$ cat config.mk
export PLATFORM = ihp-sg13g2
export DESIGN_NAME = mem_access_ctrl
export DESIGN_NICKNAME = d
export VERILOG_FILES = /design/src/rtl/mem_access_ctrl.sv
export SDC_FILE = /design/constraint.sdc
export NUM_CORES = 1
export LEC_CHECK = 0
export BUFFER_PORTS_ARGS = -buffer_cell sg13g2_buf_1
export CORE_UTILIZATION = 40
export CTS_BUF_LIST = sg13g2_buf_16
export CTS_CLUSTER_SIZE = 8
export DETAILED_ROUTE_END_ITERATION = 8
export MAX_ROUTING_LAYER = Metal4
export PLACE_DENSITY = 0.68
export SYNTH_ARGS = -nofsm -noshare
export SYNTH_HDL_FRONTEND = slang
export SYNTH_SLANG_ARGS = --single-unit
$ cat constraint.sdc
create_clock -name Clk -period 7.1 [get_ports Clk]
set_input_delay 0.355 -clock Clk [delete_from_list [all_inputs] [get_ports Clk]]
set_output_delay 0.355 -clock Clk [all_outputs]
set_load 0.02 [all_outputs]
$ cat src/rtl/mem_access_ctrl.sv
// MEM-stage sequencer for a variable-latency data memory.
// Freezes upstream stages while a req/ack access is outstanding.
module mem_access_ctrl #(
  parameter int TIMEOUT = 15,
  parameter int CNT_W   = 16
) (
  input  logic             Clk,
  input  logic             Rst,
  input  logic             MemRead,
  input  logic             MemWrite,
  input  logic [31:0]      Addr,
  input  logic [31:0]      WriteData,
  input  logic             MemAck,
  input  logic [31:0]      MemRdata,
  output logic             MemReq,
  output logic             MemWe,
  output logic [31:0]      MemAddr,
  output logic [31:0]      MemWdata,
  output logic             Stall,
  output logic             WbValid,
  output logic [31:0]      ReadDataOut,
  output logic             Timeout,
  output logic [CNT_W-1:0] StallCount
);

  localparam logic [1:0] IDLE = 2'd0;
  localparam logic [1:0] REQ  = 2'd1;
  localparam logic [1:0] DONE = 2'd2;
  localparam logic [1:0] ERR  = 2'd3;

  // counter only needs to reach TIMEOUT-1: that REQ cycle is the last one
  localparam int TW = (TIMEOUT > 1) ? $clog2(TIMEOUT) : 1;
  localparam logic [TW-1:0] TLAST = TW'(TIMEOUT - 1);

  logic [1:0]    state;
  logic [TW-1:0] tcnt;
  logic          mem_op;

  assign mem_op = MemRead | MemWrite;

  // pipeline freeze and MEM/WB capture decode
  always_comb begin
    Stall   = 1'b0;
    WbValid = 1'b0;
    if (!Rst) begin
      case (state)
        IDLE: begin
          Stall   = mem_op;
          WbValid = ~mem_op;
        end
        REQ:  Stall   = 1'b1;
        DONE: WbValid = 1'b1;
        default: Stall = 1'b1;
      endcase
    end
  end

  // access sequencing, request registers and read-data hold
  always_ff @(posedge Clk or posedge Rst) begin
    if (Rst) begin
      state       <= IDLE;
      tcnt        <= '0;
      MemReq      <= 1'b0;
      MemWe       <= 1'b0;
      MemAddr     <= '0;
      MemWdata    <= '0;
      ReadDataOut <= '0;
      Timeout     <= 1'b0;
    end else begin
      case (state)
        IDLE: begin
          if (mem_op) begin
            MemAddr  <= Addr;
            MemWdata <= WriteData;
            MemWe    <= MemWrite;
            MemReq   <= 1'b1;
            tcnt     <= '0;
            state    <= REQ;
          end
        end
        REQ: begin
          if (MemAck) begin
            if (!MemWe) ReadDataOut <= MemRdata;
            MemReq <= 1'b0;
            state  <= DONE;
          end else if (tcnt == TLAST) begin
            MemReq  <= 1'b0;
            Timeout <= 1'b1;
            state   <= ERR;
          end else begin
            tcnt <= tcnt + 1'b1;
          end
        end
        DONE: state <= IDLE;
        default: state <= ERR;
      endcase
    end
  end

  // saturating count of stalled cycles
  always_ff @(posedge Clk or posedge Rst) begin
    if (Rst)
      StallCount <= '0;
    else if (Stall && (StallCount != '1))
      StallCount <= StallCount + 1'b1;
  end

endmodule

---- After elaboration in Yosys (flattened, before gate mapping) ----
Cells that the tools add are included.
word-level totals
  flip-flop bits (word level) ............. 121
  output and inout bits ................... 117
  word-level logic and storage cells ...... 48
  input port bits ......................... 101
operators by class
  add/sub/neg operators ................... 2
  reduce and logical (&&, ||, !) cells .... 9
  equality and inequality tests ........... 8
  mux-type cells .......................... 16
  bitwise gates (word level) .............. 4
operators with widths
  kind                   number
  $add 16x1->16 const B  1
  $ne 16x16->1 const B   1
  $mux 4                 3
  $reduce_and 3->1       3
  $pmux 4 s2             1
  $mux 2                 3
  $ne 2x2->1 const B     3
  $pmux 1 s2             3
  $pmux 2 s3             1
  $mux 1                 5
  $add 4x1->4 const B    1
  $eq 4x4->1 const B     1
  $reduce_and 2->1       2
  $reduce_and 4->1       1
  $ne 3x3->1 const B     1
  $not 1->1              3
  $eq 2x1->1 const B     1
  $eq 2x2->1 const B     1
  $logic_not 2->1        1
  $reduce_bool 2->1      1
  $logic_and 1x1->1      1
  $or 1x1->1             1

---- Logic depth before layout (Yosys ltp) ----
Gate-level depths: netlist of the first run.
  depth in word-level cells ............... 4
  mapped depth ............................ 6
  mapped depth without buffers ............ 4

---- Worst setup path before layout of the first run ----
Ideal clock, no wire load.
  path kind ............................... input to output
  start ................................... input Rst
  end ..................................... output Stall
  stages on the path ...................... 4
  data arrival time ....................... 0.773 ns
  path buffers ............................ 2
  slack ................................... 5.972 ns
  data required time ...................... 6.745 ns
  cell sequence ........................... or2_2 > o21ai_1 > buf_2 > buf_8
between the ends
  longest elaborated chain between the ends .. 1
RTL lines
  item         line  source
  from (decl)  8     input logic Rst,
  $mux 1       45    if (!Rst) begin
  to (decl)    19    output logic Stall,
No other way between the ends.

==> results of run 1 <==
## final timing paths
check	startpoint	end	slack (ns)	depth (start not counted)
worst max-delay path	Rst	MemAddr[29]	5.47	7
worst min-delay path	MemAck	state[0]	0.24	2
worst max register to register	state[0]	MemAddr[4]	5.48	6
worst min register to register	Timeout	Timeout	0.28	1
max in group Clk	state[0]	MemAddr[4]	5.48	6
min in group asynchronous	Rst	state[0]	0.46	2
## routing by layer
| layer | share of wire (%) | global-route usage [%] | vias to the layer above |
|---|---|---|---|
| Metal4 | 0.43 | 0 | 0 |
| Metal1 | - | - | 1878 |
| Metal3 | 48 | 12.41 | 22 |
| Metal5 | 0 | - | - |
| Metal2 | 52 | 17.47 | 1602 |
## cells in the mapped netlist
cell type,instances
a21o_1,3
a21oi_1,11
a22oi_1,3
and2_1,8
and3_1,4
and3_2,1
and4_1,2
buf_1,1
buf_2,4
buf_8,9
dfrbpq_1,121
inv_1,7
mux2_1,105
nand2_1,6
nand2b_1,4
nand2b_2,1
nand3_1,8
nand3b_1,1
nand4_1,6
nor2_1,8
nor2b_2,2
nor3_1,3
nor3_2,1
nor4_1,1
nor4_2,1
o21ai_1,4
or2_1,2
or2_2,2
or3_1,1
or4_1,1
xnor2_1,3
## cells in the final DEF, fill, tap and decap left out
cell type / count
nor3_1: 3
or2_2: 2
nand3_1: 8
and3_2: 1
o21ai_1: 4
and3_1: 4
buf_1: 251
nand2_1: 6
nor4_2: 1
a22oi_1: 3
a21oi_1: 11
nand2b_2: 1
xnor2_1: 3
nor2b_2: 2
nor4_1: 1
nor3_2: 1
inv_1: 14
buf_16: 49
and2_1: 8
or3_1: 1
nand3b_1: 1
and4_1: 2
a21o_1: 3
mux2_1: 105
nor2_1: 8
nand4_1: 6
nand2b_1: 4
or4_1: 1
dfrbpq_1: 121
or2_1: 2
## kinds of logic (layout without fill, tap and decap cells)
logic type	Yosys count	count (layout)
XOR/XNOR	3	3
AND/OR/NAND/NOR	63	63
AO/OA/AOI/OAI	21	21
buffers and inverters	21	314
flip-flops	121	121
multiplexers	105	105
## worst reg2reg max path: cells and delay by family (launching register included)
| kind | cells | stage delay, ns |
|---|---|---|
| buf+inv | 3 | 0.70 |
| flops | 1 | 0.23 |
| simple gates | 2 | 0.36 |
| mux | 1 | 0.21 |
## per-stage QoR
step                      setup slack (ns)  power [mW]  util, %  area [µm²]
after CTS                            5.445       3.499    58.16       12840
final                                5.473       3.468    58.16       12840
after global placement               5.261       2.161    47.92       10580
after global routing                 5.328       3.601    58.16       12840
after floorplan                      4.465       1.931        -        9014
after detailed placement             5.182       2.172    47.92       10580
## layout make-up
cell class / instances / area share [%]
multi-input cells: 192 / 21.75
inverters: 7 / 0.2967
repair buffers: 251 / 14.19
clock inverters: 7 / 0.2967
flip-flops and latches: 121 / 46.16
clock buffers: 49 / 17.31
## sequential cells by signal, indices dropped and copies added (netlist names)
register     flops
MemAddr         32
MemReq           1
MemWdata        32
MemWe            1
ReadDataOut     32
StallCount      16
Timeout          1
state            2
tcnt             4
## power groups by stage
stage | combinational, mW | sequential (mW) | clock (mW)
floorplan | 0.309 | 1.62 | 0
global placement | 0.698 | 1.46 | 0
detailed placement | 0.705 | 1.47 | 0
CTS | 0.706 | 1.47 | 1.33
global route | 0.748 | 1.49 | 1.36
finish | 0.693 | 1.46 | 1.31
==> impl_metrics.json, run 1 <==
{
  "cts.hold.buffers_added": 0,
  "syn2layout_area_growth_pct": 42.45,
  "crit_family": "buffers and inverters",
  "ys_seq_area_share_pct": 65.76,
  "dieArea_um2": 34270,
  "cts_buffers": 49,
  "cts_sinks": 121,
  "metal2Wirelength_um": 9735,
  "multi_input_area_um2": 2792,
  "routedWlPerCell_um": 29.91,
  "drv_fanout": 1,
  "internal_power_mw": 2.665,
  "drt-initial-drc-count": 161,
  "hold_viol": 0,
  "leakagePower_nw": 697.7,
  "status": "finished with violations",
  "cp_max_fo": 8,
  "critical_path_buf_inv_count": 7,
  "grt_max_degree": 17,
  "cts_tree": "built",
  "rows": 39,
  "grt_use_total_pct": 10.17,
  "drc": 0,
  "fin_crit_sh_pct": 22.91,
  "cts_buffer_depth": 3,
  "worst_hold_slack_ns": 0.2401,
  "end_kind": "asynchronous set/reset pin",
  "placed_cells": 571,
  "seq_area_um2": 5928,
  "nWellTaps": 0,
  "worstPathArrival_ns": 1.72,
  "layout-drive-gt1-share_pct": 9.091,
  "netlist.area_leader.share_pct": 65.76,
  "switching_share_pct": 23.15,
  "final_nets": 723,
  "yosys.area_share.simple_pct": 7.065,
  "cp_cell_sequence": "buf_1 > inv_1 > buf_1 > buf_1 > buf_1 > buf_1 > buf_1",
  "cts_setup_buffers": 0,
  "fillers": 1081,
  "wl_metal3_um": 8936,
  "vias": 3502,
  "viasPerCell": 5.585,
  "seqPwrFrac_pct": 42.2,
  "worst_slew_pin_slew_ns": 0.3944,
  "clk_pin_slew_worst_paths_ns": 0.02,
  "core_area_um2": 22080,
  "cts_root_buf": "buf_16",
  "start_util_pct": 40.83,
  "max_freq_mhz": 614.6,
  "crit_path_max_incr_delay_ns": 0.26,
  "dieWidth_um": 185.1,
  "crit_top_cell": "buf_1",
  "peakVddDrop_uv": 1616,
  "cts_resized": 0,
  "fin_crit_ns": 1.627,
  "grt_pass1_wl_um": 28360,
  "clock_power_share_pct": 37.9,
  "stdcell_count": 627,
  "maxCapViolCount": 0,
  "synth_top_area_cell": "dfrbpq_1",
  "wl_metal4_um": 81,
  "antenna_found_initial": 0,
  "setup_tns_ns": 0,
  "placement.io_buffers": 217,
  "io_pins": 218,
  "grt_pass1_vias": 3958,
  "slew_violations": 0,
  "htree_levels": 5,
  "synth_compound_area_share_pct": 2.293,
  "drt-total-wl_um": 18750,
  "violations": "max-fanout violations",
  "gp_congestion": 0.7270,
  "synth.area.top_cells": "dfrbpq_1 (66%), mux2_1 (21%), buf_8 (2.4%)",
  "netlist_instances": 334,
  "setup_viol": 0,
  "postSynthAreaPerCell_um2": 26.99,
  "synth-seq-cells": 121,
  "ys.warnings.count": 1,
  "antennaDiodeCount": 0,
  "fin_skew_ns": 0.005632,
  "ant_nets": 0,
  "setup.worst_path.class": "input port to asynchronous set/reset pin",
  "yosysUniqueCellTypes": 31,
  "required_ns": 7.19,
  "rsz0062_at_grt": "false",
  "synthXorXnorAreaFrac_pct": 0.4831,
  "clock_latency_ns": 0.28,
  "relSlewSlack_pct": 84.27,
  "muxShareOfSynthArea_pct": 21.14,
  "p_sw_mw": 0.8029,
  "synth_comb_area_leader": "multiplexers",
  "dp_hpwl_um": 14810,
  "fp.dieH_um": 185.1,
  "critical-path-slowest-cell": "buf_1",
  "grt.overflow.total": 0,
  "power_density_nw_per_um2": 270.1,
  "min_path_type": "input port to flop",
  "start_kind": "input port",
  "dr.pass1.iters": 4,
  "combPwrFrac_pct": 20.0,
  "synth_nets": 435,
  "synth_area_um2": 9014
}
(Power assumes the default switching activity.)
==> run 2: changes to the inputs <==
Settings changed: PLACE_DENSITY 0.68 to 0.71.
Clock period 7.1 ns to 1.3 ns, I/O delays scaled along.
==> impl_metrics.json, run 2 (synthesis gave the netlist of run 1 again) <==
{
  "layout-drive-gt1-share_pct": 9.287,
  "status": "finished with violations",
  "start_kind": "flop",
  "io_pins": 218,
  "seq_area_um2": 5928,
  "start_util_pct": 40.83,
  "antennaDiodeCount": 0,
  "syn2layout_area_growth_pct": 62.26,
  "grt_pass1_wl_um": 33930,
  "cts_tree": "built",
  "leakagePower_nw": 631.5,
  "fin_crit_sh_pct": 89.62,
  "metal2Wirelength_um": 12930,
  "nWellTaps": 0,
  "setup_viol": 0,
  "wl_metal4_um": 316,
  "placement.io_buffers": 217,
  "grt_pass1_vias": 4378,
  "internal_power_mw": 14.77,
  "dp_hpwl_um": 15170,
  "gp_congestion": 0.7451,
  "maxCapViolCount": 0,
  "grt_max_degree": 17,
  "peakVddDrop_uv": 16460,
  "mostFrequentLayoutCells": "buf_1 (258), dfrbpq_1 (121), mux2_1 (105)",
  "top_regs": "MemAddr: 32 flops, MemWdata: 32 flops, ReadDataOut: 32 flops",
  "rsz0062_at_grt": "false",
  "multi_input_area_um2": 2792,
  "slew_violations": 0,
  "final_common_cell": "buf_1",
  "end_kind": "flop",
  "ant_nets": 0,
  "switching_share_pct": 23.62,
  "htree_levels": 5,
  "crit_path_max_incr_delay_ns": 0.20,
  "drt-initial-drc-count": 201,
  "dieWidth_um": 185.1,
  "cts_buffers": 49,
  "cp_cell_sequence": "or2_2 > o21ai_1 > buf_2 > buf_1 > and3_1 > mux2_1",
  "drc": 0,
  "setup.worst_path.class": "flop to flop",
  "critical-path-slowest-cell": "dfrbpq_1",
  "relSlewSlack_pct": 86.75,
  "setup_tns_ns": 0,
  "fin_skew_ns": 0.008101,
  "violations": "max-fanout violations",
  "worstPathArrival_ns": 1.32,
  "cp_max_fo": 7,
  "fillers": 928,
  "viasPerCell": 5.460,
  "place_area_um2": 10760,
  "final_cell_area_um2": 14630,
  "power_density_nw_per_um2": 1322,
  "required_ns": 1.46,
  "clock_power_share_pct": 37.2,
  "core_area_um2": 22080,
  "cts_sinks": 121,
  "min_path_type": "input port to flop",
  "grt.overflow.total": 0,
  "final_nets": 839,
  "cts_root_buf": "buf_16",
  "fp.dieH_um": 185.1,
  "rows": 39,
  "drv_fanout": 1,
  "antenna_found_initial": 0,
  "seqPwrFrac_pct": 41.6,
  "wl_metal3_um": 9435,
  "hold_viol": 0,
  "max_freq_mhz": 858.3,
  "cts_setup_buffers": 0,
  "grt_use_total_pct": 12.35,
  "routedWlPerCell_um": 30.52,
  "clock_latency_ns": 0.29,
  "p_sw_mw": 4.569,
  "clk_pin_slew_worst_paths_ns": 0.02,
  "dieArea_um2": 34270,
  "vias": 4057,
  "dr.pass1.iters": 4,
  "top_layer_used": "Metal4",
  "fin_crit_ns": 1.165,
  "drt-total-wl_um": 22680,
  "combPwrFrac_pct": 21.2,
  "cts_buffer_depth": 3,
  "worst_slew_pin_slew_ns": 0.3322
}
-- run 2: final cells by class --
class                      count  share of cell area, %
sequential                   121                  40.53
timing repair buffer         367                  24.62
multi-input combinational    192                  19.09
clock buffer                  49                  15.20
inverter                       7                 0.2977
clock inverter                 7                 0.2605
-- run 2: timing repair --
item                                    4_1_cts  5_1_grt
endpoints found under the setup margin        0        3
endpoints found under the hold margin        98        0
hold buffers                                 98        0
gates resized for setup                       0        1
-- run 2: critical path, delay by kind of cell, from the launching register on --
| kind | cells | cell delay (ns) |
|---|---|---|
| simple gates | 2 | 0.32 |
| buf+inv | 2 | 0.27 |
| flops | 1 | 0.20 |
| mux | 1 | 0.17 |
| compound gates | 1 | 0.09 |
-- run 2: routing by layer --
| metal | vias up | global-route usage [%] |
|---|---|---|
| Metal1 | 2105 | - |
| Metal2 | 1889 | 23.27 |
| Metal3 | 63 | 13.42 |
| Metal4 | 0 | 0.06548 |
| Metal5 | - | - |
-- run 2: through the flow --
step           power, mW  setup WS (ns)  cells  hold WS, ns  util (%)
6_report           19.34         0.1349    743      0.03394     66.25
5_1_grt            20.03        0.05250    743      0.02882     66.25
4_1_cts            19.37        0.07693    743     0.009070     66.24
3_5_place_dp       11.93        0.09108    589       0.2457     48.75
3_3_place_gp       11.82         0.1561    589       0.2423     48.75
2_1_floorplan      10.51         0.2197    334       0.1374         -
-- run 2: path summary, 6_finish.rpt --
kind,start,to,slack [ns],depth (start not counted)
worst max-delay path,state[1],StallCount[4],0.13,6
worst min-delay path,MemRead,MemWe,0.03,4
worst max register to register,state[1],StallCount[4],0.13,6
worst min register to register,MemReq,MemReq,0.28,2
max in group asynchronous,Rst,MemAddr[0],0.70,4
min in group asynchronous,Rst,MemWdata[4],0.21,3
-- run 2: power groups by stage --
stage	registers [mW]	clock network, mW	logic [mW]
global placement	7.97	0	3.85
floorplan	8.82	0	1.69
CTS	8.03	7.24	4.10
detailed placement	8.02	0	3.91
finish	8.04	7.20	4.10
global route	8.18	7.47	4.38
==> run 3: changes to the inputs <==
Settings changed: PLACE_DENSITY 0.71 to 0.68.
Clock period 1.3 ns to 1.08 ns, I/O delays scaled along.
==> impl_metrics.json, run 3 (synthesis gave the netlist of run 1 again) <==
{
  "status": "finished with violations",
  "violations": "max-fanout violations",
  "dp_hpwl_um": 15140,
  "final_cell_area_um2": 15050,
  "mostFrequentLayoutCells": "buf_1 (248), dfrbpq_1 (119), mux2_1 (105)",
  "fin_crit_sh_pct": 93.40,
  "grt_max_degree": 17,
  "power_mw": 23.64,
  "wl_metal4_um": 418,
  "cts_buffer_depth": 3,
  "crit_family": "simple AND/OR/NAND/NOR gates",
  "clk_pin_slew_worst_paths_ns": 0.02,
  "start_kind": "flop",
  "end_kind": "flop",
  "top_regs": "MemAddr: 32 flops, MemWdata: 32 flops, ReadDataOut: 32 flops",
  "clock_latency_ns": 0.28,
  "drc": 0,
  "slew_violations": 0,
  "dr.pass1.iters": 6,
  "drt-initial-drc-count": 228,
  "routedWlPerCell_um": 30.32,
  "fin_skew_ns": 0.006370,
  "cp_cell_sequence": "or2_2 > o21ai_1 > buf_4 > buf_1 > nand4_1 > mux2_1",
  "worst_slew_pin_slew_ns": 0.2176,
  "core_area_um2": 22080,
  "cts_buffers": 49,
  "grt_pass1_vias": 4550,
  "cts_sinks": 121,
  "fin_crit_ns": 1.009,
  "grt.overflow.total": 0,
  "relSlewSlack_pct": 91.32,
  "vias": 4158,
  "nWellTaps": 0,
  "drt-total-wl_um": 23010,
  "gp_congestion": 0.7271,
  "setup_tns_ns": 0,
  "wl_metal3_um": 9501,
  "cp_max_fo": 8,
  "viasPerCell": 5.478,
  "fp.dieH_um": 185.1,
  "cts_tree": "built",
  "leakagePower_nw": 616.9,
  "syn2layout_area_growth_pct": 66.91,
  "antenna_found_initial": 0,
  "min_path_type": "input port to flop",
  "metal2Wirelength_um": 13090,
  "maxCapViolCount": 0,
  "setup.worst_path.class": "flop to flop",
  "max_freq_mhz": 991.3,
  "grt_use_total_pct": 12.48,
  "final_common_cell": "buf_1",
  "worstPathArrival_ns": 1.17,
  "setup_slack_ns": 0.07125,
  "io_pins": 218,
  "power_density_nw_per_um2": 1571,
  "crit_path_max_incr_delay_ns": 0.18,
  "place_area_um2": 11100,
  "ant_nets": 0,
  "peakVddDrop_uv": 20140,
  "r2r_slack_ns": 0.07,
  "pre_cts_slack_ns": 0.04254,
  "start_util_pct": 40.83,
  "drv_fanout": 1,
  "rsz0062_at_grt": "false",
  "placement.io_buffers": 217,
  "fillers": 904,
  "htree_levels": 5,
  "required_ns": 1.24,
  "antennaDiodeCount": 0,
  "setup_viol": 0,
  "final_nets": 854,
  "hold_viol": 0,
  "cts_root_buf": "buf_16",
  "post-route-util_pct": 68.15,
  "rows": 39,
  "grt_pass1_wl_um": 34440,
  "layout-drive-gt1-share_pct": 13.04,
  "critical-path-slowest-cell": "dfrbpq_2",
  "dieWidth_um": 185.1,
  "dieArea_um2": 34270,
  "critical_path_buf_inv_count": 2
}
## run 3: repair_timing
action,CTS,global route
hold endpoints to repair,98,0
resized for setup,0,12
setup buffers,0,4
hold buffers,98,0
endpoints found under the setup margin,0,20
## run 3: through the flow
stage          hold WS [ns]  cells
2_1_floorplan        0.1264    334
3_3_place_gp         0.2280    600
4_1_cts            0.004186    755
3_5_place_dp         0.2283    600
6_report            0.02007    759
5_1_grt             0.02154    759
## run 3: path summary, 6_finish.rpt
kind                       startpoint        endpoint  depth (start not counted)
min reg2reg                   Timeout         Timeout                          1
max                          state[1]  StallCount[10]                          6
max reg2reg                  state[1]  StallCount[10]                          6
max in group asynchronous         Rst      MemAddr[5]                          5
min                           MemRead           MemWe                          4
min in group asynchronous         Rst         Timeout                          3
## run 3: tightest hold or removal path: stages
cell	delay, ns
buf_1	0.07
nand2_1	0.04
a22oi_1	0.05
inv_1	0.03
## run 3: power breakdown
part	switching [mW]	total [mW]	internal [mW]
combinational	2.80	5.36	2.56
clock	2.11	8.69	6.58
sequential	0.702	9.60	8.89
## run 3: final cells by class
class                           count  area [µm²]  area share, %
Clock buffer                       49        2223          14.77
Timing Repair Buffer              382        3995          26.56
Sequential cell                   121        5931          39.42
Inverter                            7       43.55         0.2894
Clock inverter                      8       43.55         0.2894
Multi-Input combinational cell    192        2809          18.67
## run 3: metal layers
layer | global-route usage, % | up-vias | part of all wire, %
Metal1 | - | 2145 | -
Metal2 | 23.77 | 1948 | 57
Metal3 | 13.15 | 65 | 41
Metal4 | 0.3143 | 0 | 1.8
Metal5 | - | - | 0
